$ cat src/rtl/cpu_types_pkg.sv
// Shared integer-datapath types.
//   word_t       : 32-bit architectural word
//   mdu_op_t     : RV32M multiply/divide operation, encoded in funct3 order
//   mdu_state_t  : multiply/divide unit FSM state, with IDLE/COMPUTE/FINISH/DONE constants
package cpu_types_pkg;

  typedef logic [31:0] word_t;

  typedef enum logic [2:0] {
    MUL    = 3'd0,
    MULH   = 3'd1,
    MULHSU = 3'd2,
    MULHU  = 3'd3,
    DIV    = 3'd4,
    DIVU   = 3'd5,
    REM    = 3'd6,
    REMU   = 3'd7
  } mdu_op_t;

  typedef logic [1:0] mdu_state_t;

  localparam mdu_state_t IDLE    = 2'd0;
  localparam mdu_state_t COMPUTE = 2'd1;
  localparam mdu_state_t FINISH  = 2'd2;
  localparam mdu_state_t DONE    = 2'd3;

endpackage

$ cat src/rtl/mdu_div_step.sv
// One combinational restoring-division step on unsigned magnitudes.
// Shifts remainder:quotient left by one, trial-subtracts the divisor and
// keeps the difference (setting the new quotient bit) when it does not borrow.
//   rem_in / quo_in   : current partial remainder and quotient/dividend bits
//   divisor           : divisor magnitude
//   rem_out / quo_out : values after this step
module mdu_div_step #(
  parameter int WIDTH = 32
) (
  input  logic [WIDTH-1:0] rem_in,
  input  logic [WIDTH-1:0] quo_in,
  input  logic [WIDTH-1:0] divisor,
  output logic [WIDTH-1:0] rem_out,
  output logic [WIDTH-1:0] quo_out
);

  logic [WIDTH:0] rem_shift;
  logic [WIDTH:0] diff;
  logic           fits;

  // rem_in < divisor always holds, so the shifted value is below 2*divisor and
  // a non-borrowing difference always fits back into WIDTH bits.
  assign rem_shift = {rem_in, quo_in[WIDTH-1]};
  assign diff      = rem_shift - {1'b0, divisor};
  assign fits      = ~diff[WIDTH];

  assign rem_out = fits ? diff[WIDTH-1:0] : rem_shift[WIDTH-1:0];
  assign quo_out = {quo_in[WIDTH-2:0], fits};

endmodule

$ cat src/rtl/mdu.sv
// Iterative RV32M multiply/divide unit (radix-2 shift-add multiply, restoring
// divide, both on magnitudes with sign correction in FINISH).
// Ports:
//   CLK, RST   : clock (rising edge), asynchronous active-high reset
//   start, op  : request valid (sampled in IDLE only) and operation
//   A, B       : rs1 / rs2 operands
//   flush      : abandon the in-flight operation
//   busy       : high while an accepted operation is in flight, through DONE
//   done       : one-cycle pulse, result valid
//   result     : held from done until the next accepted start
// Build option: define MDU_EARLY_OUT_EN to let multiplies leave COMPUTE once
// the remaining multiplier bits are all zero.
//
// state   | meaning
// IDLE    | waiting for start; special cases resolved here
// COMPUTE | one multiply/divide bit per cycle
// FINISH  | sign correction and word select into result
// DONE    | done pulse, back to IDLE
module mdu
  import cpu_types_pkg::*;
#(
  parameter int WIDTH = 32,
  localparam int CNT_W = $clog2(WIDTH) + 1
) (
  input  logic             CLK,
  input  logic             RST,
  input  logic             start,
  input  mdu_op_t          op,
  input  logic [WIDTH-1:0] A,
  input  logic [WIDTH-1:0] B,
  input  logic             flush,
  output logic             busy,
  output logic             done,
  output logic [WIDTH-1:0] result
);

  mdu_state_t         state;
  mdu_op_t            op_q;
  logic [CNT_W-1:0]   cnt;
  logic [2*WIDTH-1:0] prod;    // product, or remainder:quotient for divides
  logic [WIDTH-1:0]   opb;     // multiplicand or divisor magnitude
  logic [WIDTH-1:0]   mplier;  // multiplier magnitude, consumed LSB first
  logic               a_neg;
  logic               b_neg;

  // request decode
  logic             a_signed, b_signed, a_neg_d, b_neg_d;
  logic [WIDTH-1:0] a_mag, b_mag;
  logic             is_div, div_zero, div_ovf, mul_skip;
  logic [WIDTH-1:0] special_res;

  assign a_signed = op inside {MUL, MULH, MULHSU, DIV, REM};
  assign b_signed = op inside {MUL, MULH, DIV, REM};
  assign a_neg_d  = a_signed & A[WIDTH-1];
  assign b_neg_d  = b_signed & B[WIDTH-1];
  assign a_mag    = a_neg_d ? -A : A;
  assign b_mag    = b_neg_d ? -B : B;

  assign is_div   = op[2];
  assign div_zero = is_div && (B == '0);
  assign div_ovf  = (op == DIV || op == REM) &&
                    (A == {1'b1, {(WIDTH-1){1'b0}}}) && (B == '1);

  always_comb begin
    special_res = '0;
    if (div_zero)
      special_res = op[1] ? A : '1;
    else if (div_ovf)
      special_res = op[1] ? '0 : A;
  end

  // one iteration of either algorithm
  logic [WIDTH:0]     mul_sum;
  logic [2*WIDTH-1:0] mul_next, step_next, prod_d;
  logic [WIDTH-1:0]   div_rem, div_quo;
  logic               last_step;

  assign mul_sum  = {1'b0, prod[2*WIDTH-1:WIDTH]} +
                    (mplier[0] ? {1'b0, opb} : {(WIDTH+1){1'b0}});
  assign mul_next = {mul_sum, prod[WIDTH-1:1]};

  mdu_div_step #(.WIDTH(WIDTH)) u_div_step (
    .rem_in  (prod[2*WIDTH-1:WIDTH]),
    .quo_in  (prod[WIDTH-1:0]),
    .divisor (opb),
    .rem_out (div_rem),
    .quo_out (div_quo)
  );

  assign step_next = op_q[2] ? {div_rem, div_quo} : mul_next;

`ifdef MDU_EARLY_OUT_EN
  logic early_out;
  // After this step no multiplier bits remain set: the partial product only
  // lacks the right shifts the skipped cycles would have applied.
  assign early_out = ~op_q[2] && (mplier[WIDTH-1:1] == '0);
  assign last_step = (cnt == CNT_W'(1)) || early_out;
  assign prod_d    = early_out ? (step_next >> (cnt - CNT_W'(1))) : step_next;
  assign mul_skip  = ~is_div && (B == '0);
`else
  assign last_step = (cnt == CNT_W'(1));
  assign prod_d    = step_next;
  assign mul_skip  = 1'b0;
`endif

  // sign correction and word select
  logic [2*WIDTH-1:0] mul_res;
  logic [WIDTH-1:0]   fin_res;

  assign mul_res = (a_neg ^ b_neg) ? -prod : prod;

  always_comb begin
    fin_res = '0;
    case (op_q)
      MUL:                fin_res = mul_res[WIDTH-1:0];
      MULH, MULHSU, MULHU: fin_res = mul_res[2*WIDTH-1:WIDTH];
      DIV, DIVU:          fin_res = (a_neg ^ b_neg) ? -prod[WIDTH-1:0] : prod[WIDTH-1:0];
      default:            fin_res = a_neg ? -prod[2*WIDTH-1:WIDTH] : prod[2*WIDTH-1:WIDTH];
    endcase
  end

  always_ff @(posedge CLK or posedge RST) begin
    if (RST) begin
      state  <= IDLE;
      op_q   <= MUL;
      cnt    <= '0;
      prod   <= '0;
      opb    <= '0;
      mplier <= '0;
      a_neg  <= 1'b0;
      b_neg  <= 1'b0;
      result <= '0;
    end else begin
      case (state)
        IDLE: begin
          if (start && !flush) begin
            op_q   <= op;
            a_neg  <= a_neg_d;
            b_neg  <= b_neg_d;
            cnt    <= CNT_W'(WIDTH);
            opb    <= is_div ? b_mag : a_mag;
            mplier <= b_mag;
            prod   <= is_div ? {{WIDTH{1'b0}}, a_mag} : '0;
            if (div_zero || div_ovf) begin
              result <= special_res;
              state  <= DONE;
            end else if (mul_skip) begin
              state <= FINISH;
            end else begin
              state <= COMPUTE;
            end
          end
        end
        COMPUTE: begin
          if (flush) begin
            state <= IDLE;
          end else begin
            cnt    <= cnt - CNT_W'(1);
            mplier <= mplier >> 1;
            prod   <= prod_d;
            if (last_step)
              state <= FINISH;
          end
        end
        FINISH: begin
          if (flush) begin
            state <= IDLE;
          end else begin
            result <= fin_res;
            state  <= DONE;
          end
        end
        default: state <= IDLE;
      endcase
    end
  end

  assign busy = (state != IDLE);
  assign done = (state == DONE);

endmodule

$ cat config.mk
export PLATFORM = asap7
export DESIGN_NAME = mdu
export DESIGN_NICKNAME = d
export VERILOG_FILES = /design/src/rtl/cpu_types_pkg.sv /design/src/rtl/mdu_div_step.sv /design/src/rtl/mdu.sv
export SDC_FILE = /design/constraint.sdc
export NUM_CORES = 1
export LEC_CHECK = 0
export BUFFER_PORTS_ARGS = -buffer_cell BUFx4_ASAP7_75t_R
export CORE_MARGIN = 1
export CORE_UTILIZATION = 45
export CORNER = WC
export CTS_BUF_LIST = BUFx4_ASAP7_75t_R BUFx8_ASAP7_75t_R
export DETAILED_ROUTE_END_ITERATION = 6
export GPL_TIMING_DRIVEN = 0
export SKIP_LAST_GASP = 1
export SYNTH_ARGS = -nofsm -noshare
export SYNTH_HDL_FRONTEND = slang
export SYNTH_SLANG_ARGS = --single-unit
$ cat constraint.sdc
# times in ps, capacitances in fF
create_clock -name CLK -period 1910 [get_ports CLK]
set_clock_uncertainty 10 [all_clocks]
set_input_delay 95.5 -clock CLK [delete_from_list [all_inputs] [get_ports CLK]]
set_output_delay 95.5 -clock CLK [all_outputs]
set_load 2 [all_outputs]
==> out/results.tsv, run 1 <==
metric	value	unit
finalHoldViolations	0	
avgViaCountPerCell	9.02	
antenna_left	0	
pin_count	105	
synthTopCellsByArea	DFFASRHQNx1, XNOR2x2, AO21x1, OA21x2, BUFx2	
worst_pin_slew	167	ps
p_leak	3640	nW
cts_buffer_depth	2	
finish.utilization	50.5	%
final.min_clock_period	1132	ps
die_w	27.6	um
cts_tree	done	
yosys.cell_types.count	44	
hpwlAfterDp	8410	um
routed_wl	10400	um
finalSetupViolCount	0	
area_growth	11.0	%
gp_congestion	0.685	
grt_setup_unrepaired	false	
power.switching	0.000335	W
remaining_drc_errors	0	
p_comb_share	74.3	%
fin_nets	2753	
critPathKind	register to register	
layout.cells.most_common	AO21x1	
design.die.area	763	um^2
post_drt_wl_per_cell	3.55	um
cts_sinks	173	
power_density	2250	nW/um^2
ys_warn_count	1	
finalSetupTns	0	ps
clockRootBuffer	BUFx8	
crit_fanout	10	
fp.coreArea	650	um^2
grt_usage	15.9	%
timing.rr.start	mplier[0]	
grt_pass1_vias	22197	
synthFlopType	DFFASRHQNx1	
async_reset_ff_share	100	%
r2r_slack	779	ps
rows	94	
grt_pass1_wl	14500	um
max_slew_margin	47.7	%
drtIter0Drc	798	
seq_power_share	16.5	%
postSynthCellCount	2381	
cts.clk_slew.worst_paths	33	ps
drive_gt1_share	43.8	%
cts_buffers	17	
endpoint_kind	register	
r2r_end	prod[59]	
cts_setup_buffers	0	
cts.repair.resized	0	
vdd.ir_drop.worst	0.000817	V
crit_path_start_kind	register	
switching_share	45.4	%
initial_core_util	45.5	%
die_h	27.6	um
final_cell_mix	AO21x1, XNOR2x2, BUFx2	
period_share	59.2	%
first_pass_iters	4	
synth_area	296	um^2
htree_levels	4	
antennaDiodeCount	0	
cap_violations	0	
ctsHoldBuffers	1	
insertion_delay	106	ps
drv_slew	0	
vias	26411	
crit_arrival	1219	ps
ys_seq_elements	173	
grt_max_degree	36	
max_freq	884	MHz
place_inst	2896	
synth_top_cell_by_area	DFFASRHQNx1	
overflow	0	
port_buffers	102	
rr_worst_depth	19	
clkPwrFrac	9.2	%
fin_cells	2929	
avgSynthCellArea	0.124	um^2
hold_class	input pin to async pin	
synth-seq-area-share	22.2	%
outcome	complete, no violations	
synth_top_area_share	22.2	%
required	1998	ps
p_int	0.000399	W
cell type report:
cell class | instances | area [um^2]
Buffer | 209 | 15.4
Fill cell | 3644 | 321
Clock buffer | 17 | 2.97
Tie cell | 173 | 7.57
Tap cell | 236 | 6.88
Sequential cell | 173 | 65.6
Inverter | 160 | 7.07
Multi-Input combinational cell | 1838 | 208
Timing Repair Buffer | 108 | 12.1
Clock inverter | 15 | 3.12
power by group through the flow:
stage / Combinational (W) / Clock, W / Sequential (W)
after floorplan: 0.000454 / 0 / 0.000120
after global placement: 0.000534 / 0 / 0.000124
after detailed placement: 0.000536 / 0 / 0.000123
after CTS: 0.000539 / 0.0000682 / 0.000121
after global routing: 0.000563 / 0.0000713 / 0.000123
final: 0.000548 / 0.0000676 / 0.000122
synthesized netlist by cell type (8+ instances only):
cell           n
AND5x1        25
MAJx2         37
AO21x1       254
DFFASRHQNx1  173
OR4x1         15
AND2x2       160
AND3x1       119
AOI21x1       40
OA211x2       82
OA21x2       159
OR5x1          8
AO32x1        40
NOR2x1       105
XNOR2x2      241
OR3x1         57
NAND3x1        9
AND4x1        41
AO221x1       92
OA31x2        12
XOR2x2        41
OA222x2        8
AO21x2        16
BUFx2        204
INVx1        159
NAND2x1       90
AO22x1        13
OR2x2         49
OAI21x1       72
OAI22x1        8
routing by layer:
metal  track usage, %  routed length (um)
M6                  0                   4
M2               36.1                3600
M7             0.0877                   6
M3               31.3                4930
M5               4.83                 439
M4               5.61                1420
per-stage QoR:
step | power (W) | hold WS (ps) | setup slack [ps] | instance area [um^2]
final | 0.000738 | 10.2 | 779 | 328
after global routing | 0.000757 | 3.62 | 758 | 328
after CTS | 0.000728 | 5.60 | 804 | 328
after detailed placement | 0.000659 | 71.7 | 810 | 322
after global placement | 0.000658 | 70.5 | 614 | 320
after floorplan | 0.000574 | 67.7 | 972 | 303
worst max path at each step:
stage                          from       end  slack (ps)
final                     mplier[0]  prod[59]         779
after global placement          RST  prod[49]         614
after detailed placement  mplier[0]  prod[59]         810
after floorplan           mplier[0]  prod[59]         972
after global routing      mplier[0]  prod[59]         758
after CTS                 mplier[0]  prod[59]         804
sequential cells by signal (all words and copies together), names as in the netlist:
name    flops
mplier     32
state       2
opb        32
cnt         6
op_q        3
a_neg       1
result     32
b_neg       1
prod       64
cell families after synthesis:
logic type | Yosys count | share of synthesized area [%]
compound gates | 836 | 32.1
other cells | 1 | 0.0148
xor+xnor | 282 | 15.3
fa+ha+maj | 39 | 1.78
flops | 173 | 22.2
buf+inv | 369 | 7.60
simple gates | 681 | 21.0
worst max-delay path, cell delays in order, from the launching register on:
cell and delay (ps):
DFFASRHQNx1 84, BUFx2 59, BUFx2 76, BUFx2 79, BUFx2 77, BUFx2 82
OR3x1 58, FAx1 60, INVx1 31, AOI21x1 24, AO221x1 56, AO32x1 68
AO21x1 45, OA211x2 50, BUFx2 46, AOI22x1 42, AND4x1 57, AOI21x1 18
OA211x2 52, BUFx2 32
Power figures use the tool's default switching activity.
==> run 2, diff against run 1 <==
--- a/config.mk
+++ b/config.mk
@@ -12,6 +12,7 @@
 export CTS_BUF_LIST = BUFx4_ASAP7_75t_R BUFx8_ASAP7_75t_R
 export DETAILED_ROUTE_END_ITERATION = 6
 export GPL_TIMING_DRIVEN = 0
+export PLACE_DENSITY = 0.66
 export SKIP_LAST_GASP = 1
 export SYNTH_ARGS = -nofsm -noshare
 export SYNTH_HDL_FRONTEND = slang
==> constraint.sdc (replaced) <==
# times in ps, capacitances in fF
create_clock -name CLK -period 940 [get_ports CLK]
set_clock_uncertainty 10 [all_clocks]
set_input_delay 47 -clock CLK [delete_from_list [all_inputs] [get_ports CLK]]
set_output_delay 47 -clock CLK [all_outputs]
set_load 2 [all_outputs]
==> run 2 against run 1 <==
Clock-buffer cell count grew 3. Via count shrank 0.95%. Final cell count grew 0.10%.
==> out/results.tsv, run 2 (synthesized netlist as in run 1, its figures left out) <==
metric	value	unit
outcome	complete, no violations	
rows	94	
hold_class	input pin to register	
top_register	prod	
highest_layer	M7	
required	1003	ps
final.min_clock_period	927	ps
gp_congestion	0.718	
grt_pass1_vias	22094	
remaining_drc_errors	0	
cts_tree	done	
post_drt_wl_per_cell	3.39	um
cts_buffers	17	
grt_pass1_wl	14100	um
finalSetupViolCount	0	
finalHoldViolations	0	
m4_length	1570	um
drive_gt1_share	43.9	%
grt_usage	15.2	%
drtIter0Drc	676	
max_freq	1080	MHz
crit_path_start_kind	register	
largest_reg_flops	64	
placed_cell_area	322	um^2
cts_setup_buffers	0	
routed_wl	9950	um
final_cell_mix	AO21x1, XNOR2x2, BUFx2	
period_share	98.6	%
endpoint_kind	register	
die_h	27.6	um
max_stage_delay	139	ps
cp_slowest_cell	DFFASRHQNx1	
antennaDiodeCount	0	
port_buffers	102	
drt-m2-wl	3270	um
first_pass_iters	4	
vias	26161	
p_leak	3650	nW
die_w	27.6	um
fin_cells	2932	
cap_violations	0	
cp_top_family	simple AND/OR/NAND/NOR gates	
antenna_left	0	
avgViaCountPerCell	8.92	
design.die.area	763	um^2
overflow	0	
cts_buffer_depth	2	
fp.coreArea	650	um^2
hpwlAfterDp	8110	um
critPathKind	register to register	
final_cell_area	328	um^2
clockRootBuffer	BUFx8	
cp_num_buf_inv	2	
cp_cell_sequence	INVx1 > AND2x2 > FAx1 > MAJx2 > OA211x2 > OAI21x1 > AO31x2 > AND4x1 > NOR2x1 > BUFx2 > OR3x1 > AOI21x1 > OA31x2	
grt_max_degree	39	
place_inst	2896	
wl_m3	4690	um
max_slew_margin	39.4	%
power_density	4550	nW/um^2
initial_core_util	45.5	%
worst_pin_slew	194	ps
cts_sinks	173	
vdd.ir_drop.worst	0.00172	V
cts.clk_slew.worst_paths	29	ps
area_growth	10.9	%
drv_slew	0	
crit_arrival	990	ps
pin_count	105	
grt_setup_unrepaired	false	
finalSetupTns	0	ps
insertion_delay	111	ps
layout.cells.most_common	AO21x1	
crit_fanout	10	
fin_nets	2756	
htree_levels	4	
[run 2: timing repair]
item | in CTS | in global routing
resized for setup | 1 | 0
hold buffers | 7 | 0
endpoints found under the setup margin | 14 | 0
hold endpoints to repair | 26 | 0
[run 2: layer usage]
| metal | GRT usage, % | up-vias |
|---|---|---|
| M7 | 0.351 | - |
| M6 | 0 | 4 |
| M5 | 3.93 | 12 |
| M4 | 6.17 | 288 |
| M3 | 29.8 | 2467 |
| M2 | 34.5 | 14443 |
| M1 | - | 8947 |
[run 2: cell type report]
type / instances / area, um^2
clock buffer: 20 / 3.50
buffer: 206 / 15.2
sequential: 173 / 65.6
inverter: 160 / 7.07
fill: 3529 / 322
clock inverter: 12 / 2.08
tap: 236 / 6.88
multi-input combinational: 1838 / 208
tie: 173 / 7.57
timing repair buffer: 114 / 12.5
[run 2: worst paths after layout]
| path | start | to | slack [ps] | depth (start not counted) |
|---|---|---|---|---|
| max in group asynchronous | RST | opb[19] | 709 | 6 |
| min | op[0] | op_q[0] | 8 | 3 |
| max reg2reg | opb[0] | prod[63] | 13 | 13 |
| max | opb[0] | prod[63] | 13 | 13 |
| min reg2reg | mplier[4] | mplier[4] | 72 | 1 |
| min in group asynchronous | RST | prod[6] | 18 | 4 |
[run 2: worst reg2reg max path, delay by kind of cell (launching register included)]
kind	cells	stage delay [ps]
AOI/OAI and AO/OA	5	215
adders and majority gates	2	103
buffers and inverters	2	131
DFF	1	139
and+or+nand+nor	4	299
[run 2: metrics by stage]
step | hold slack, ps | setup slack (ps) | util (%) | total power (W)
6_report | 8.44 | 13.3 | 50.5 | 0.00149
5_1_grt | 2.94 | 4.76 | 50.5 | 0.00153
4_1_cts | 5.55 | 36.4 | 50.5 | 0.00147
3_5_place_dp | 69.1 | -152 | 49.6 | 0.00133
3_3_place_gp | 67.8 | -299 | 49.3 | 0.00132
2_1_floorplan | 29.6 | 2.25 | - | 0.00116
[run 2: report_power, final]
part | internal, W | total [W] | switching (W)
combinational | 0.000546 | 0.00111 | 0.000558
clock | 0.0000630 | 0.000137 | 0.0000740
sequential | 0.000207 | 0.000247 | 0.0000394
total | 0.000816 | 0.00149 | 0.000671
==> run 3, diff against run 2 <==
--- a/config.mk
+++ b/config.mk
@@ -13,6 +13,7 @@
 export DETAILED_ROUTE_END_ITERATION = 6
 export GPL_TIMING_DRIVEN = 0
 export PLACE_DENSITY = 0.66
+export RECOVER_POWER = 100
 export SKIP_LAST_GASP = 1
 export SYNTH_ARGS = -nofsm -noshare
 export SYNTH_HDL_FRONTEND = slang
==> run 3 against run 2 <==
The flow now finishes with violations (max-slew violations). Register-to-register slack better by 2 ps. Critical path depth unchanged. Die area unchanged. Global-route usage unchanged. Via count up 0.54%. Sequential cell count unchanged. Clock-buffer cell count unchanged. Final area down 0.45%. Largest power group unchanged. Final cell count unchanged. Critical path type unchanged. Core utilization down 0.23 points. Combinational power about the same. Fmax up 0.21%.
==> out/results.tsv, run 3 (synthesized netlist as in run 1, its figures left out) <==
metric	value	unit
crit_arrival	988	ps
worst_pin_slew	375	ps
p_leak	3600	nW
post_drt_wl_per_cell	3.40	um
grt_pass1_vias	22094	
finalHoldViolations	0	
drv_slew	27	
hpwlAfterDp	8110	um
cts.clk_slew.worst_paths	31	ps
antennaDiodeCount	0	
place_inst	2896	
design.die.area	763	um^2
p_int	0.000815	W
grt_pass1_wl	14100	um
final_cell_mix	AO21x1, XNOR2x2, BUFx2	
power_density	4570	nW/um^2
drive_gt1_share	43.8	%
initial_core_util	45.5	%
m4_length	1590	um
r2r_slack	15	ps
largest_reg_flops	64	
fin_cells	2932	
cts_tree	done	
rr_worst_depth	13	
remaining_drc_errors	0	
grt_usage	15.2	%
clkPwrFrac	9.2	%
outcome	complete, but fails checks	
r2r_end	prod[63]	
required	1003	ps
whs	8.63	ps
overflow	0	
vdd.ir_drop.worst	0.00172	V
routed_wl	9970	um
crit_path_start_kind	register	
max_slew_margin	-17.1	%
first_pass_iters	5	
clockRootBuffer	BUFx8	
hold_depth	3	
pin_count	105	
violations	max-slew violations	
cap_violations	0	
grt_setup_unrepaired	false	
die_h	27.6	um
top_register	prod	
gp_congestion	0.718	
period_share	98.4	%
wl_m3	4710	um
finalSetupTns	0	ps
switching_share	45.1	%
cts_sinks	173	
cts_buffer_depth	2	
area_growth	10.4	%
fp.coreArea	650	um^2
port_buffers	102	
crit_fanout	10	
p_comb_share	74.2	%
vias	26303	
critPathKind	register to register	
finalSetupViolCount	0	
drtIter0Drc	692	
final.min_clock_period	925	ps
power.total	0.00149	W
power.switching	0.000672	W
nFillCells	3536	
endpoint_kind	register	
hold_class	input pin to register	
grt_max_degree	39	
rows	94	
cts_buffers	17	
avgViaCountPerCell	8.97	
drt-m2-wl	3270	um
timing.rr.start	opb[0]	
hold_path_startpoint	B[31]	
seq_power_share	16.6	%
fin_nets	2756	
insertion_delay	111	ps
layout.cells.most_common	AO21x1	
antenna_left	0	
htree_levels	4	
whs_endpoint	mplier[31]	
die_w	27.6	um
max_freq	1080	MHz
## run 3: cell count changes in the layout (fill, tap and decap cells not counted), moves of 2 or more
cell / previous run / this run
INVx1: 158 / 160
BUFx3: 4 / 2
BUFx16f: 4 / 0
BUFx6f: 2 / 0
BUFx2: 207 / 217
## run 3: final cells by class
class / count / area (um^2) / share of cell area [%]
multi-input cells: 1838 / 208 / 63.6
flip-flops and latches: 173 / 65.6 / 20.1
plain buffers: 206 / 15.0 / 4.61
repair buffers: 114 / 11.3 / 3.45
tie cells: 173 / 7.57 / 2.32
inverters: 160 / 7.00 / 2.14
well taps: 236 / 6.88 / 2.11
clock buffers: 20 / 3.50 / 1.07
clock inverters: 12 / 2.08 / 0.639
## run 3: repair_timing
action	CTS	global route
setup buffers	0	0
gates resized for setup	1	0
endpoints found under the setup margin	14	0
hold buffers	7	0
endpoints found under the hold margin	26	0
## run 3: how the worst max path moves through the flow
stage                          from        to  cells after the start
after detailed placement  mplier[0]  prod[59]                     19
final                        opb[0]  prod[63]                     13
after floorplan           mplier[0]  prod[59]                     19
after global routing      mplier[0]  prod[59]                     16
after global placement          RST   opb[18]                      2
after CTS                 mplier[0]  prod[59]                     16
## run 3: per-stage QoR
step	instance area [um^2]	utilization, %	setup slack, ps
floorplan	303	-	2.25
global placement	320	49.3	-299
detailed placement	322	49.6	-152
CTS	328	50.5	36.4
global route	326	50.3	4.76
finish	326	50.3	15.3
## run 3: worst max-delay path, cell delays in order, from the launching register on
cell and delay (ps):
DFFASRHQNx1 138, INVx1 42, AND2x2 44, FAx1 40, MAJx2 62, OA211x2 67, OAI21x1 35, AO31x2 46
AND4x1 97, NOR2x1 91, BUFx2 87, OR3x1 60, AOI21x1 23, OA31x2 41
## run 3: power groups by stage
stage                     sequential (W)  combinational, W  clock [W]
after floorplan                 0.000244          0.000920          0
after global placement          0.000251           0.00107          0
after detailed placement        0.000250           0.00108          0
after CTS                       0.000246           0.00109   0.000138
after global routing            0.000250           0.00113   0.000143
final                           0.000247           0.00111   0.000137
## run 3: routing by layer
layer  GRT usage, %  part of all wire, %  up-vias
M5             3.93                  3.8       12
M3             29.8                   47     2522
M7            0.351                 0.25        -
M6                0                0.040        4
M4             6.17                   16      269
M2             34.5                   33    14549
M1                -                    -     8947
